File: src/rtl/cla_pipe_adder_pkg.sv
// Shared constants, flag bundle and configuration check for the pipelined
// carry-lookahead adder.
package cla_pipe_adder_pkg;

   localparam int DEF_WIDTH  = 16;
   localparam int DEF_STAGES = 2;
   localparam int DEF_BLOCK  = 4;

   typedef struct packed {
      logic cout;
      logic ovf;
      logic zero;
   } flags_t;

   // Every slice must be the same width and a whole number of lookahead groups.
   function automatic bit cfg_ok(input int width, input int stages, input int block);
      return (stages > 0) && (block > 0) && (width % stages == 0)
             && ((width / stages) % block == 0);
   endfunction

endpackage

File: src/rtl/cla_pipe_adder_slice.sv
// One combinational adder slice: BLOCK-wide P/G lookahead groups with the
// group carries rippled from group to group.
module cla_slice
   import cla_pipe_adder_pkg::*;
#(
   parameter int SLICE_W = 8,
   parameter int BLOCK   = DEF_BLOCK
) (
   input  logic [SLICE_W-1:0] a,
   input  logic [SLICE_W-1:0] b,
   input  logic               cin,
   output logic [SLICE_W-1:0] sum,
   output logic               cout,
   output logic               cmsb
);

   localparam int GROUPS = SLICE_W / BLOCK;

   logic [SLICE_W-1:0] p;
   logic [SLICE_W-1:0] g;
   logic [SLICE_W:0]   c;
   logic               grp_cin;
   logic               all_p;
   logic               term;
   logic               carry;

   assign p = a ^ b;
   assign g = a & b;

   // Carry into bit j of a group = G[j-1:0] | P[j-1:0] & group carry-in,
   // expanded as a flat sum of products rather than a bit-level ripple.
   always_comb begin
      c       = '0;
      all_p   = 1'b0;
      term    = 1'b0;
      carry   = 1'b0;
      grp_cin = cin;
      c[0]    = cin;
      for (int grp = 0; grp < GROUPS; grp++) begin
         for (int j = 1; j <= BLOCK; j++) begin
            all_p = 1'b1;
            for (int m = 0; m < j; m++) all_p = all_p & p[grp*BLOCK + m];
            carry = all_p & grp_cin;
            for (int m = 0; m < j; m++) begin
               term = g[grp*BLOCK + m];
               for (int n = m + 1; n < j; n++) term = term & p[grp*BLOCK + n];
               carry = carry | term;
            end
            c[grp*BLOCK + j] = carry;
         end
         grp_cin = carry;
      end
   end

   assign sum  = p ^ c[SLICE_W-1:0];
   assign cout = c[SLICE_W];
   assign cmsb = c[SLICE_W-1];

endmodule

File: src/rtl/cla_pipe_adder.sv
// Skewed-pipeline adder/subtractor: one slice summed per stage, carry
// registered between stages, valid/ready handshake with no skid buffer.
module cla_pipe_adder
   import cla_pipe_adder_pkg::*;
#(
   parameter int WIDTH  = DEF_WIDTH,
   parameter int STAGES = DEF_STAGES,
   parameter int BLOCK  = DEF_BLOCK
) (
   input  logic             clk,
   input  logic             rst,
   input  logic             in_valid,
   output logic             in_ready,
   input  logic [WIDTH-1:0] a,
   input  logic [WIDTH-1:0] b,
   input  logic             cin,
   input  logic             sub,
   output logic             out_valid,
   input  logic             out_ready,
   output logic [WIDTH-1:0] sum,
   output logic             cout,
   output logic             ovf,
   output logic             zero
);

   localparam int SW   = WIDTH / STAGES;
   localparam int LAST = STAGES - 1;

   if (!cfg_ok(WIDTH, STAGES, BLOCK)) begin : g_bad_cfg
      $error("cla_pipe_adder: WIDTH must split into STAGES slices of whole BLOCK groups");
   end

   logic [WIDTH-1:0]              b_eff;
   logic                          c0;
   logic [STAGES:0]               rdy;
   logic [STAGES-1:0]             v_q, v_d, pv;
   logic [STAGES-1:0]             c_q, c_d, pc;
   logic [STAGES-1:0][WIDTH-1:0]  a_q, a_d, pa;
   logic [STAGES-1:0][WIDTH-1:0]  b_q, b_d, pb;
   logic [STAGES-1:0][WIDTH-1:0]  s_q, s_d, ps;
   logic [STAGES-1:0][SW-1:0]     sl_s;
   logic [STAGES-1:0]             sl_co, sl_cm;
   flags_t                        flags_q, flags_d;
   logic                          unused_tail;

   assign b_eff = sub ? ~b : b;
   assign c0    = sub ? 1'b1 : cin;

   // Stage k sees either the transformed port operands or the previous stage's
   // registers; only slice k is summed, the other slices pass through untouched.
   for (genvar k = 0; k < STAGES; k++) begin : g_stage
      if (k == 0) begin : g_entry
         assign pv[k] = in_valid;
         assign pa[k] = a;
         assign pb[k] = b_eff;
         assign ps[k] = '0;
         assign pc[k] = c0;
      end else begin : g_link
         assign pv[k] = v_q[k-1];
         assign pa[k] = a_q[k-1];
         assign pb[k] = b_q[k-1];
         assign ps[k] = s_q[k-1];
         assign pc[k] = c_q[k-1];
      end

      cla_slice #(
         .SLICE_W (SW),
         .BLOCK   (BLOCK)
      ) u_slice (
         .a    (pa[k][k*SW +: SW]),
         .b    (pb[k][k*SW +: SW]),
         .cin  (pc[k]),
         .sum  (sl_s[k]),
         .cout (sl_co[k]),
         .cmsb (sl_cm[k])
      );
   end

   always_comb begin
      rdy[STAGES] = out_ready;
      for (int i = STAGES - 1; i >= 0; i--) rdy[i] = !v_q[i] || rdy[i+1];
   end

   always_comb begin
      v_d     = v_q;
      a_d     = a_q;
      b_d     = b_q;
      s_d     = s_q;
      c_d     = c_q;
      flags_d = flags_q;
      for (int i = 0; i < STAGES; i++) begin
         if (rdy[i]) begin
            v_d[i]               = pv[i];
            a_d[i]               = pa[i];
            b_d[i]               = pb[i];
            s_d[i]               = ps[i];
            s_d[i][i*SW +: SW]   = sl_s[i];
            c_d[i]               = sl_co[i];
         end
      end
      if (rdy[LAST]) begin
         flags_d.cout = sl_co[LAST];
         flags_d.ovf  = sl_co[LAST] ^ sl_cm[LAST];
         flags_d.zero = (s_d[LAST] == '0);
      end
   end

   always_ff @(posedge clk) begin
      if (rst) begin
         v_q     <= '0;
         s_q     <= '0;
         flags_q <= '0;
      end else begin
         v_q     <= v_d;
         s_q     <= s_d;
         flags_q <= flags_d;
      end
   end

   // Operand and carry registers only matter while their valid bit is set.
   always_ff @(posedge clk) begin
      a_q <= a_d;
      b_q <= b_d;
      c_q <= c_d;
   end

   // The last stage's operand copies and the intermediate MSB carries feed nothing.
   assign unused_tail = ^{a_q[LAST], b_q[LAST], c_q[LAST], sl_cm};

   assign in_ready  = rdy[0];
   assign out_valid = v_q[LAST];
   assign sum       = s_q[LAST];
   assign cout      = flags_q.cout;
   assign ovf       = flags_q.ovf;
   assign zero      = flags_q.zero;

endmodule

File: config.mk
export PLATFORM = asap7
export DESIGN_NAME = cla_pipe_adder
export DESIGN_NICKNAME = d
export VERILOG_FILES = /design/src/rtl/cla_pipe_adder_pkg.sv /design/src/rtl/cla_pipe_adder_slice.sv /design/src/rtl/cla_pipe_adder.sv
export SDC_FILE = /design/constraint.sdc
export NUM_CORES = 1
export LEC_CHECK = 0
export BUFFER_PORTS_ARGS = -buffer_cell BUFx2_ASAP7_75t_R
export CORE_MARGIN = 1.2
export CORE_UTILIZATION = 55
export CORNER = BC
export CTS_CLUSTER_DIAMETER = 10
export DETAILED_ROUTE_END_ITERATION = 10
export PLACE_DENSITY_LB_ADDON = 0.3
export SYNTH_ARGS = -nofsm -noshare
export SYNTH_HDL_FRONTEND = slang
export SYNTH_SLANG_ARGS = --single-unit
File: constraint.sdc
# times in ps, capacitances in fF
create_clock -name clk -period 510 [get_ports clk]
set_clock_uncertainty 10 [all_clocks]
set_input_delay 76.5 -clock clk [delete_from_list [all_inputs] [get_ports clk]]
set_output_delay 76.5 -clock clk [all_outputs]
set_load 2 [all_outputs]
# Word-level counts from Yosys, hierarchy flattened
# Cells that the tools add are included.
[word_totals]
register_bits = 62
inputBits = 38
word_cells = 118
[classes]
mux = 3
n_bitwise = 100
reduce_logical = 5
[op_table]
columns = ["op", "n"]
rows = [
  ["$and A1 B1 Y1", 52],
  ["$or A1 B1 Y1", 40],
  ["$mux W16", 2],
  ["$xor A8 B8 Y8", 4],
  ["$and A8 B8 Y8", 2],
  ["$logic_not A16 Y1", 1],
  ["$not A16 Y16", 1],
  ["$logic_not A1 Y1", 2],
  ["$logic_or A1 B1 Y1", 2],
  ["$mux W1", 1],
  ["$xor A1 B1 Y1", 1],
]

# Logic depth before layout (Yosys ltp)
# Gate-level depths: netlist of run 1.
[logic_depth]
word_depth = 16
mapped_depth = 18
mapped_depth_nobuf = 18

# By module
# From an unflattened synthesis of run 1, not the netlist that was laid out.
[unflattened]
hier_cells = 282
area_unflattened_um2 = 35.502
[by_module_without_submodules]
columns = ["module", "n_inst", "cells_each", "area_per_inst_um2"]
rows = [
  ["cla_pipe_adder", 1, 224, 29.437],
  ["cla_slice", 2, 29, 3.033],
]

# Worst setup path after synthesis of run 1
# Ideal clock, no wire load.
[synth_path]
path_type = "input to register"
startpoint = "in sub"
endpoint = "reg s_q, in the netlist ps[22]"
t_arrival_ps = 388.5
slack_ps = 96.3
stages = 16
path_cell_list = "BUFx3 > BUFx2 > XOR2x2 > FAx1 > INVx1 > FAx1 > INVx1 > FAx1 > FAx1 > INVx1 > FAx1 > INVx1 > FAx1 > XNOR2x2 > XNOR2x2 > OA211x2"
[synth_via]
elab_chain_len = 14
[synth_rtl]
columns = ["element", "line", "text"]
rows = [
  ["start, declared", "cla_pipe_adder.sv:17", "input logic sub,"],
  ["$mux W16", "cla_pipe_adder.sv:46", "assign b_eff = sub ? ~b : b;"],
  ["$xor A8 B8 Y8", "cla_pipe_adder_slice.sv:27", "assign p = a ^ b;"],
  ["$and A1 B1 Y1 (3 in a row)", "cla_pipe_adder_slice.sv:42", "for (int m = 0; m < j; m++) all_p = all_p & p[grp*BLOCK + m];"],
  ["$and A1 B1 Y1", "cla_pipe_adder_slice.sv:43", "carry = all_p & grp_cin;"],
  ["$or A1 B1 Y1 (4 in a row)", "cla_pipe_adder_slice.sv:47", "carry = carry | term;"],
  ["$and A1 B1 Y1", "cla_pipe_adder_slice.sv:43", ""],
  ["$or A1 B1 Y1 (2 in a row)", "cla_pipe_adder_slice.sv:47", ""],
  ["$xor A8 B8 Y8 (*)", "cla_pipe_adder_slice.sv:55", "assign sum = p ^ c[SLICE_W-1:0];"],
  ["end signal, assigned", "cla_pipe_adder.sv:111", "s_q <= '0;"],
  ["end signal, assigned", "cla_pipe_adder.sv:115", "s_q <= s_d;"],
  ["end, declared", "cla_pipe_adder.sv:40", "logic [STAGES-1:0][WIDTH-1:0] s_q, s_d, ps;"],
]
# Every way passes the cells marked *; elsewhere a longest branch is shown, timed or not.
# A chain may end at the register's enable or synchronous reset.

# Worst setup path after layout of run 1
[layout_path]
startpoint = "reg a_q[8] (netlist bit)"
endpoint = "reg flags_q, in the netlist zero"
[layout_via]
elab_chain_len = 16
[layout_rtl]
columns = ["element", "line", "text"]
rows = [
  ["start, declared", "cla_pipe_adder.sv:38", "logic [STAGES-1:0][WIDTH-1:0] a_q, a_d, pa;"],
  ["start signal, assigned", "cla_pipe_adder.sv:122", "a_q <= a_d;"],
  ["$xor A8 B8 Y8", "cla_pipe_adder_slice.sv:27", ""],
  ["$and A1 B1 Y1 (3 in a row)", "cla_pipe_adder_slice.sv:42", ""],
  ["$and A1 B1 Y1", "cla_pipe_adder_slice.sv:43", ""],
  ["$or A1 B1 Y1 (4 in a row)", "cla_pipe_adder_slice.sv:47", ""],
  ["$and A1 B1 Y1", "cla_pipe_adder_slice.sv:43", ""],
  ["$or A1 B1 Y1 (3 in a row)", "cla_pipe_adder_slice.sv:47", ""],
  ["$xor A8 B8 Y8 (*)", "cla_pipe_adder_slice.sv:55", ""],
  ["$mux W16 (*)", "cla_pipe_adder.sv:92", "if (rdy[i]) begin"],
  ["$logic_not A16 Y1 (*)", "cla_pipe_adder.sv:104", "flags_d.zero = (s_d[LAST] == '0);"],
  ["end signal, assigned", "cla_pipe_adder.sv:116", "flags_q <= flags_d;"],
  ["end, declared", "cla_pipe_adder.sv:43", "flags_t flags_q, flags_d;"],
]
# Marked as above.

==> flow_summary_export.csv, run 1 <==
group,metric,value,unit
outcome,status,"complete, no violations",
floorplanning,die_area,105.4,um2
floorplanning,fp.dieH,10.27,um
route,initialDrtViolationCount,34,
synthesis,synth_top_area_frac,0.3942,
cts,cts_setup_buffers,0,
final_layout,stdcell_count,366,
route,via_per_inst,5.869,
sta,final.setup.tns,0,ps
route,vias,2148,
final_layout,nNetsFinal,360,
floorplanning,die_w,10.27,um
placed_design,gp_congestion,0.5288,
critical_path,reg2reg_to,"zero$_SDFFE_PP0P_",
placed_design,hpwl,439.9,um
route,route.m4.wl,42,um
route,ant_nets,0,
cts,cts_tree,"built",
synthesis,synth.top_cells.by_area,"DFFHQNx1 (39%), OA211x2 (8.6%), FAx1 (7.8%)",
route,totalWireLength,550,um
synthesis,netlist_area,34.03,um2
critical_path,cp_data_arrival_time,445,ps
critical_path,required,533,ps
final_layout,utilization,0.6726,
pwr,cellLeakagePower,24.15,nW
final_layout,ff_latch_area,13.41,um2
final_layout,multiInputGateArea,17.13,um2
hold_path,hp-class,"input port to flip-flop",
floorplanning,core_area,58.79,um2
cts,clock_sinks,46,
sta,relSlewSlack,0.6233,
sta,setup_viol,0,
route,wl_per_cell,1.503,um
critical_path,critPathLaunch,"a_q[8]$_DFFE_PP_",
final_layout,syn_to_final_growth,16.19,%
cts,clock_latency,41,ps
sta,drv_slew,0,
pwr,p_per_area,9307,nW/um2
synthesis,syn_nets,308,
critical_path,cp_max_fo,5,
critical_path,r2r_cells,18,
route,top_layer,"M5",
critical_path,r2r-start,"a_q[8]$_DFFE_PP_",
cts,htreeDepth,2,
hold_path,hp-start,"rst",
critical_path,start_kind,"flip-flop",
floorplanning,rows,28,
global_route,grt_max_degree,37,
synthesis,synth_cells,257,
job,maxCapViolations,0,
synthesis,yosysTopAreaCell,"DFFHQNx1",
cts,cts_resized,0,
final_layout,nFillCells,320,
cts,ctsHoldBuffers,0,
synthesis,yosysMostFrequentCell,"INVx1",
synthesis,synth.distinct_cells,26,
sta,period_share,0.8269,
global_route,grt_pass1_wl,914,um
cts,cts-buffers-inserted,5,
sta,hold_viol,0,
critical_path,r2r_slack,88,ps
synthesis,ys_ff_latch,46,
pwr,total_power,368.0,uW
synthesis,avgSynthCellArea,0.1324,um2
global_route,grt_pass1_vias,2086,
route,first_pass_iters,3,
placed_design,dp_slack,86.44,ps
global_route,grt_usage,0.06441,
route,drc,0,
pwr,peakVddDrop,1.942,mV
floorplanning,initial_core_util,0.5789,
placed_design,port_buffers,58,
global_route,globalRouteOverflowTotal,0,
synthesis,synthTopCellsByCount,"INVx1 (52), DFFHQNx1 (46), NAND2x1 (25), OA211x2 (25), AO21x1 (18)",
sta,rsz0062_at_grt,"false",
sta,worst_pin_slew,120.5,ps
synthesis,ys.warnings.count,1,
route,m2_length,225,um
critical_path,crit_end,"zero$_SDFFE_PP0P_",
synthesis,synthArstFlopShare,0,
critical_path,crit_type,"flip-flop to flip-flop",
route,m3_length,249,um
sta,period_needed,421.7,ps
synthesis,ys_seq_area_frac,0.3942,
synthesis,ys.flop_type,"DFFHQNx1",
final_layout,layout-drive-gt1-share,0.4258,
final_layout,antenna_cells,0,
placed_design,placedCellCount,358,
sta,max_freq,2.371,GHz
cts,cts_buffer_depth,2,
critical_path,end_kind,"flip-flop",
floorplanning,io_pins,59,
sta,fin_ws,88.30,ps
cts,clk_pin_slew,31,ps
cts,cts_root_buf,"BUFx2",
==> registers in the layout (all words and copies together) (netlist names) <==
signal,count
v_q,2
a_q,8
c_q,1
zero,1
ps,8
sum,16
cout,1
b_q,8
ovf,1
==> final cells by class <==
| class | count | share of cell area |
|---|---|---|
| multi-input cells | 145 | 0.4333 |
| inverters | 53 | 0.05937 |
| clock buffers | 8 | 0.01991 |
| flip-flops and latches | 46 | 0.3392 |
| well taps | 56 | 0.04130 |
| repair buffers | 58 | 0.1069 |
==> kinds of logic (layout without fill, tap and decap cells) <==
kind of cell / after synthesis / in the layout / share of synthesized area
XOR/XNOR: 22 / 22 / 0.1037
AO/OA/AOI/OAI: 49 / 49 / 0.1538
AND/OR/NAND/NOR: 56 / 56 / 0.1487
flip-flops: 46 / 46 / 0.3942
adder cells (fa/ha/maj): 18 / 18 / 0.09726
buffers and inverters: 66 / 119 / 0.1024
==> metrics by stage <==
stage,area [um2],hold slack [ps]
2_1_floorplan,34.03,29.70
3_3_place_gp,38.75,30.47
3_5_place_dp,38.75,30.99
4_1_cts,39.54,31.35
5_1_grt,39.54,30.24
6_report,39.54,31.61
==> where the power goes <==
part           leakage [nW]  internal, mW  switching (mW)
sequential             7.22         0.160          0.0115
combinational          16.4        0.0645          0.0538
clock                 0.576        0.0338          0.0439
==> cell usage in the layout, fill, tap and decap left out, drive strengths merged, types with 2 or more instances in the layout <==
| cell | n |
|---|---|
| BUF | 66 |
| MAJ | 5 |
| FA | 13 |
| XOR2 | 15 |
| AND5 | 2 |
| INV | 53 |
| OA211 | 25 |
| XNOR2 | 7 |
| DFFHQN | 46 |
| NOR2 | 15 |
| OR2 | 2 |
| OA21 | 2 |
| AND2 | 6 |
| AND4 | 3 |
| NAND2 | 25 |
| AO21 | 19 |
| OR3 | 2 |
==> how the worst min path moves through the flow <==
stage                                to  slack [ps]  cells past startpoint
detailed placement  v_q[1]$_SDFFE_PP0P_          31                      1
global route        v_q[1]$_SDFFE_PP0P_          30                      2
CTS                 v_q[1]$_SDFFE_PP0P_          31                      2
global placement    v_q[1]$_SDFFE_PP0P_          30                      1
finish              v_q[1]$_SDFFE_PP0P_          32                      2
floorplan           v_q[1]$_SDFFE_PP0P_          30                      1
==> routing by layer <==
| metal | global-route usage | up-vias |
|---|---|---|
| M7 | 0 | - |
| M6 | 0 | 0 |
| M5 | 0.03123 | 0 |
| M4 | 0.02381 | 36 |
| M3 | 0.1176 | 110 |
| M2 | 0.1434 | 1122 |
| M1 | - | 880 |
==> critical path, cell delays in order, from the launching register on <==
cell	delay, ps
DFFHQNx1	43
INVx1	13
FAx1	14
INVx1	12
FAx1	14
INVx1	13
FAx1	14
INVx1	13
FAx1	24
MAJx2	26
MAJx2	25
OA21x2	22
AO21x1	17
INVx1	9
FAx1	43
AND5x1	34
AND5x1	31
AND4x1	23
AO21x2	13
(Power assumes the default switching activity.)
==> run 2, diff against run 1 <==
--- a/config.mk
+++ b/config.mk
@@ -7,7 +7,7 @@
 export LEC_CHECK = 0
 export BUFFER_PORTS_ARGS = -buffer_cell BUFx2_ASAP7_75t_R
 export CORE_MARGIN = 1.2
-export CORE_UTILIZATION = 55
+export CORE_UTILIZATION = 50
 export CORNER = BC
 export CTS_CLUSTER_DIAMETER = 10
 export DETAILED_ROUTE_END_ITERATION = 10
==> constraint.sdc (replaced) <==
# times in ps, capacitances in fF
create_clock -name clk -period 370 [get_ports clk]
set_clock_uncertainty 10 [all_clocks]
set_input_delay 55.5 -clock clk [delete_from_list [all_inputs] [get_ports clk]]
set_output_delay 55.5 -clock clk [all_outputs]
set_load 2 [all_outputs]
==> flow_summary_export.csv, run 2 (synthesis gave the netlist of run 1 again) <==
group,metric,value,unit
job,maxCapViolations,0,
sta,relSlewSlack,0.6476,
floorplanning,die_area,113.4,um2
global_route,grt_max_degree,37,
route,route.m4.wl,47,um
sta,period_needed,393.3,ps
critical_path,slowest_stage,"DFFHQNx1",
critical_path,end_kind,"flip-flop",
cts,htreeDepth,2,
global_route,grt_pass1_wl,891,um
final_layout,nFillCells,367,
critical_path,slowest_delay,42,ps
final_layout,stdcell_count,378,
sta,hold_viol,0,
sta,rsz0062_at_grt,"true",
critical_path,cp_data_arrival_time,417,ps
pwr,netSwitchingFraction,0.3082,
critical_path,start_kind,"flip-flop",
critical_path,cp_max_fo,2,
final_layout,mostFrequentLayoutCells,"BUFx2 (63), INVx1 (51), DFFHQNx1 (46), NAND2x1 (25), OA211x2 (25)",
pwr,p_clk_frac,0.183,
floorplanning,die_w,10.65,um
global_route,grt_usage,0.06073,
outcome,status,"finished, violations left",
pwr,p_int,345.8,uW
critical_path,required,394,ps
route,first_pass_iters,4,
critical_path,path_cells,"INVx1, FAx1, INVx1, FAx1, INVx1, FAx1, INVx1, FAx1, MAJx2, MAJx2, OA21x2, AO21x1, INVx1, FAx1, AND5x1, AND5x1, AND4x1, AO21x2",
floorplanning,core_area,63.85,um2
final_layout,antenna_cells,0,
final_layout,ff_latch_area,13.41,um2
sta,setup_viol,1,
final_layout,syn_to_final_growth,18.51,%
sta,max_freq,2.543,GHz
route,vias,2079,
hold_path,hp-class,"input port to flip-flop",
placed_design,placedCellCount,369,
floorplanning,io_pins,59,
route,drc,0,
cts,clk_pin_slew,32,ps
floorplanning,fp.dieH,10.65,um
floorplanning,rows,29,
route,top_layer,"M5",
route,totalWireLength,519,um
final_layout,layout-drive-gt1-share,0.4469,
pwr,total_power,499.8,uW
pwr,switchingPower,154.1,uW
final_layout,fin_area,40.33,um2
sta,drv_slew,0,
final_layout,multiInputGateArea,17.13,um2
cts,cts-buffers-inserted,5,
route,m2_length,223,um
pwr,p_per_area,12390,nW/um2
placed_design,hpwl,423.5,um
global_route,grt_pass1_vias,2067,
route,ant_nets,0,
cts,clock_latency,41,ps
global_route,globalRouteOverflowTotal,0,
pwr,combinationalPowerShare,0.342,
final_layout,nNetsFinal,370,
route,m3_length,219,um
pwr,peakVddDrop,2.781,mV
placed_design,port_buffers,58,
pwr,pwr-share-seq,0.474,
route,via_per_inst,5.500,
route,wl_per_cell,1.373,um
placed_design,placed_area,39.60,um2
cts,cts_buffer_depth,2,
floorplanning,initial_core_util,0.5330,
placed_design,gp_congestion,0.5275,
route,initialDrtViolationCount,35,
pwr,cellLeakagePower,24.71,nW
cts,cts_tree,"built",
critical_path,crit_type,"flip-flop to flip-flop",
sta,period_share,1.063,
cts,clock_sinks,46,
sta,worst_pin_slew,112.8,ps
final_layout,largest_register_ffs,16,
sta,final.setup.tns,-23.28,ps
outcome,violations,"setup timing",
final_layout,layout_commonest_cell,"BUFx2",
sta,fin_ws,-23.28,ps
cts,cts_root_buf,"BUFx2",
[run 2: repair_timing]
action	CTS	global route
gates cloned	0	0
resized for setup	1	0
pin swaps	0	2
setup buffers	0	1
hold buffers	0	0
setup endpoints to repair	1	1
[run 2: power groups by stage]
stage          Combinational (mW)  Sequential (mW)  Clock [mW]
6_report                    0.171            0.237      0.0915
4_1_cts                     0.170            0.237      0.0919
3_5_place_dp                0.170            0.244           0
2_1_floorplan               0.132            0.242           0
5_1_grt                     0.181            0.239      0.0979
3_3_place_gp                0.169            0.244           0
[run 2: path summary, 6_finish.rpt]
path | cells after the start | to | slack [ps] | startpoint
hold / removal | 2 | v_q[1]$_SDFFE_PP0P_ | 10 | rst
setup / recovery | 18 | zero$_SDFFE_PP0P_ | -23 | a_q[8]$_DFFE_PP_
setup reg to reg | 18 | zero$_SDFFE_PP0P_ | -23 | a_q[8]$_DFFE_PP_
hold reg to reg | 1 | v_q[1]$_SDFFE_PP0P_ | 32 | v_q[0]$_SDFFE_PP0P_
[run 2: area by class of cell]
type | instances | share of cell area
inverter | 53 | 0.05857
tap | 58 | 0.04194
clock buffer | 6 | 0.01193
sequential | 46 | 0.3326
timing repair buffer | 68 | 0.1265
clock inverter | 2 | 0.003615
multi-input combinational | 145 | 0.4248
[run 2: critical path: cells and delay by family (launching register included)]
kind | cells | cell delay, ps
adders and majority gates | 7 | 142
and+or+nand+nor | 3 | 86
buffers and inverters | 5 | 59
AOI/OAI and AO/OA | 3 | 46
DFF | 1 | 42
[run 2: through the flow]
step | utilization | setup slack (ps) | hold slack, ps
final | 0.6317 | -23.28 | 10.27
after global routing | 0.6317 | -39.92 | 9.742
after CTS | 0.6303 | -23.74 | 10.82
after detailed placement | 0.6202 | -25.01 | 31.19
after global placement | 0.6202 | -18.84 | 30.32
after floorplan | - | -33.92 | 29.70
[run 2: routing by layer]
metal  vias to the layer above  global-route usage
M7                           -                   0
M6                           0                   0
M5                           0             0.02602
M4                          33             0.02977
M3                         111              0.1010
M2                        1035              0.1439
M1                         900                   -
==> run 3, diff against run 2 <==
--- a/config.mk
+++ b/config.mk
@@ -7,7 +7,7 @@
 export LEC_CHECK = 0
 export BUFFER_PORTS_ARGS = -buffer_cell BUFx2_ASAP7_75t_R
 export CORE_MARGIN = 1.2
-export CORE_UTILIZATION = 50
+export CORE_UTILIZATION = 55
 export CORNER = BC
 export CTS_CLUSTER_DIAMETER = 10
 export DETAILED_ROUTE_END_ITERATION = 10
==> constraint.sdc (replaced) <==
# times in ps, capacitances in fF
create_clock -name clk -period 410 [get_ports clk]
set_clock_uncertainty 10 [all_clocks]
set_input_delay 61.5 -clock clk [delete_from_list [all_inputs] [get_ports clk]]
set_output_delay 61.5 -clock clk [all_outputs]
set_load 2 [all_outputs]
==> flow_summary_export.csv, run 3 (synthesis gave the netlist of run 1 again) <==
group,metric,value,unit
outcome,status,"complete, no violations",
global_route,globalRouteOverflowTotal,0,
placed_design,placedCellCount,362,
critical_path,slowest_stage,"DFFHQNx1",
sta,period_needed,397.3,ps
global_route,grt_pass1_vias,2094,
pwr,cellLeakagePower,24.77,nW
final_layout,nFillCells,358,
cts,cts-buffers-inserted,5,
sta,relSlewSlack,0.6498,
route,initialDrtViolationCount,47,
job,maxCapViolations,0,
route,route.m4.wl,49,um
hold_path,hp-class,"input port to flip-flop",
route,totalWireLength,519,um
final_layout,antenna_cells,0,
critical_path,cp_data_arrival_time,421,ps
sta,max_freq,2.517,GHz
floorplanning,fp.dieH,10.27,um
critical_path,cp_max_fo,3,
critical_path,r2r_slack,13,ps
pwr,total_power,472.0,uW
floorplanning,die_area,105.4,um2
placed_design,placed_area,39.10,um2
placed_design,port_buffers,58,
route,ant_nets,0,
sta,drv_slew,0,
cts,htreeDepth,2,
floorplanning,rows,28,
critical_path,start_kind,"flip-flop",
floorplanning,core_area,58.79,um2
cts,clock_latency,41,ps
route,wl_per_cell,1.395,um
final_layout,mostFrequentLayoutCells,"BUFx2 (63), INVx1 (51), DFFHQNx1 (46), NAND2x1 (25), OA211x2 (25)",
route,vias,2124,
placed_design,dp_slack,6.517,ps
final_layout,ff_latch_area,13.41,um2
cts,cts_buffer_depth,2,
pwr,peakVddDrop,2.395,mV
critical_path,end_kind,"flip-flop",
floorplanning,initial_core_util,0.5789,
cts,clk_pin_slew,31,ps
cts,cts_tree,"built",
route,m2_length,202,um
floorplanning,io_pins,59,
critical_path,path_cells,"INVx1, FAx1, INVx1, FAx1, INVx1, FAx1, INVx1, FAx1, MAJx2, MAJx2, OA21x2, AO21x1, INVx1, FAx1, AND5x1, AND5x1, AND4x1, AO21x2",
placed_design,gp_congestion,0.5212,
final_layout,nNetsFinal,366,
global_route,grt_pass1_wl,893,um
sta,final.setup.tns,0,ps
sta,period_share,0.9690,
critical_path,required,434,ps
final_layout,multiInputGateArea,17.13,um2
sta,fin_ws,12.72,ps
global_route,grt_usage,0.06267,
cts,clock_sinks,46,
route,first_pass_iters,4,
critical_path,path_delay_family,"adder cells",
final_layout,layout_commonest_cell,"BUFx2",
sta,rsz0062_at_grt,"false",
final_layout,fin_area,40.20,um2
route,via_per_inst,5.710,
pwr,p_per_area,11740,nW/um2
final_layout,largest_register_ffs,16,
critical_path,cp.buffers_inverters,5,
final_layout,stdcell_count,372,
final_layout,syn_to_final_growth,18.12,%
sta,hold_viol,0,
route,m3_length,237,um
global_route,grt_max_degree,37,
critical_path,crit_type,"flip-flop to flip-flop",
placed_design,hpwl,422.3,um
cts,cts_root_buf,"BUFx2",
critical_path,slowest_delay,44,ps
floorplanning,die_w,10.27,um
sta,setup_viol,0,
sta,worst_pin_slew,112.1,ps
final_layout,layout-drive-gt1-share,0.4399,
route,drc,0,
-- run 3: changes by cell type in the layout (fill, tap and decap cells not counted) --
cell,previous run,this run
BUFx12,0,2
INVx3,3,2
BUFx4f,1,0
BUFx3,10,6
-- run 3: power breakdown --
group | switching [mW] | total, mW | leakage, nW | internal (mW)
sequential | 0.0144 | 0.214 | 7.22 | 0.200
clock | 0.0560 | 0.107 | 0.723 | 0.0512
combinational | 0.0669 | 0.151 | 16.8 | 0.0840
-- run 3: stage by stage --
step                      hold WS, ps  utilization
final                           17.40       0.6838
after floorplan                 29.70            -
after detailed placement        32.55       0.6652
after global routing            16.11       0.6838
after CTS                       16.86       0.6806
after global placement          30.24       0.6652
-- run 3: worst reg2reg max path: cells and delay by family, from the launching register on --
family	cells	stage delay, ps
fa+ha+maj	7	143
simple gates	3	87
compound gates	3	49
buf+inv	5	60
flops	1	44
-- run 3: cell type report --
cell class	instances	area share
clock buffer	7	0.02067
sequential	46	0.3337
tap	56	0.04062
clock inverter	1	0.001814
multi-input combinational	145	0.4262
timing repair buffer	64	0.1182
inverter	53	0.05876
-- run 3: path summary, 6_finish.rpt --
path | from | to | cells past startpoint
max | c_q[0]$_DFFE_PP_ | zero$_SDFFE_PP0P_ | 18
min | rst | v_q[1]$_SDFFE_PP0P_ | 2
max reg2reg | c_q[0]$_DFFE_PP_ | zero$_SDFFE_PP0P_ | 18
min reg2reg | v_q[0]$_SDFFE_PP0P_ | v_q[1]$_SDFFE_PP0P_ | 1
-- run 3: per-layer routing --
layer | track usage | up-vias | part of all wire
M5 | 0.03045 | 0 | 0.056
M3 | 0.1122 | 123 | 0.46
M1 | - | 892 | -
M7 | 0 | - | 0
M2 | 0.1404 | 1081 | 0.39
M4 | 0.02530 | 28 | 0.094
M6 | 0 | 0 | 0
-- run 3: repair_timing --
| action | in CTS | in global routing |
|---|---|---|
| setup buffers | 0 | 2 |
| endpoints found under the setup margin | 0 | 1 |
| hold buffers | 0 | 0 |
| gates resized for setup | 0 | 1 |
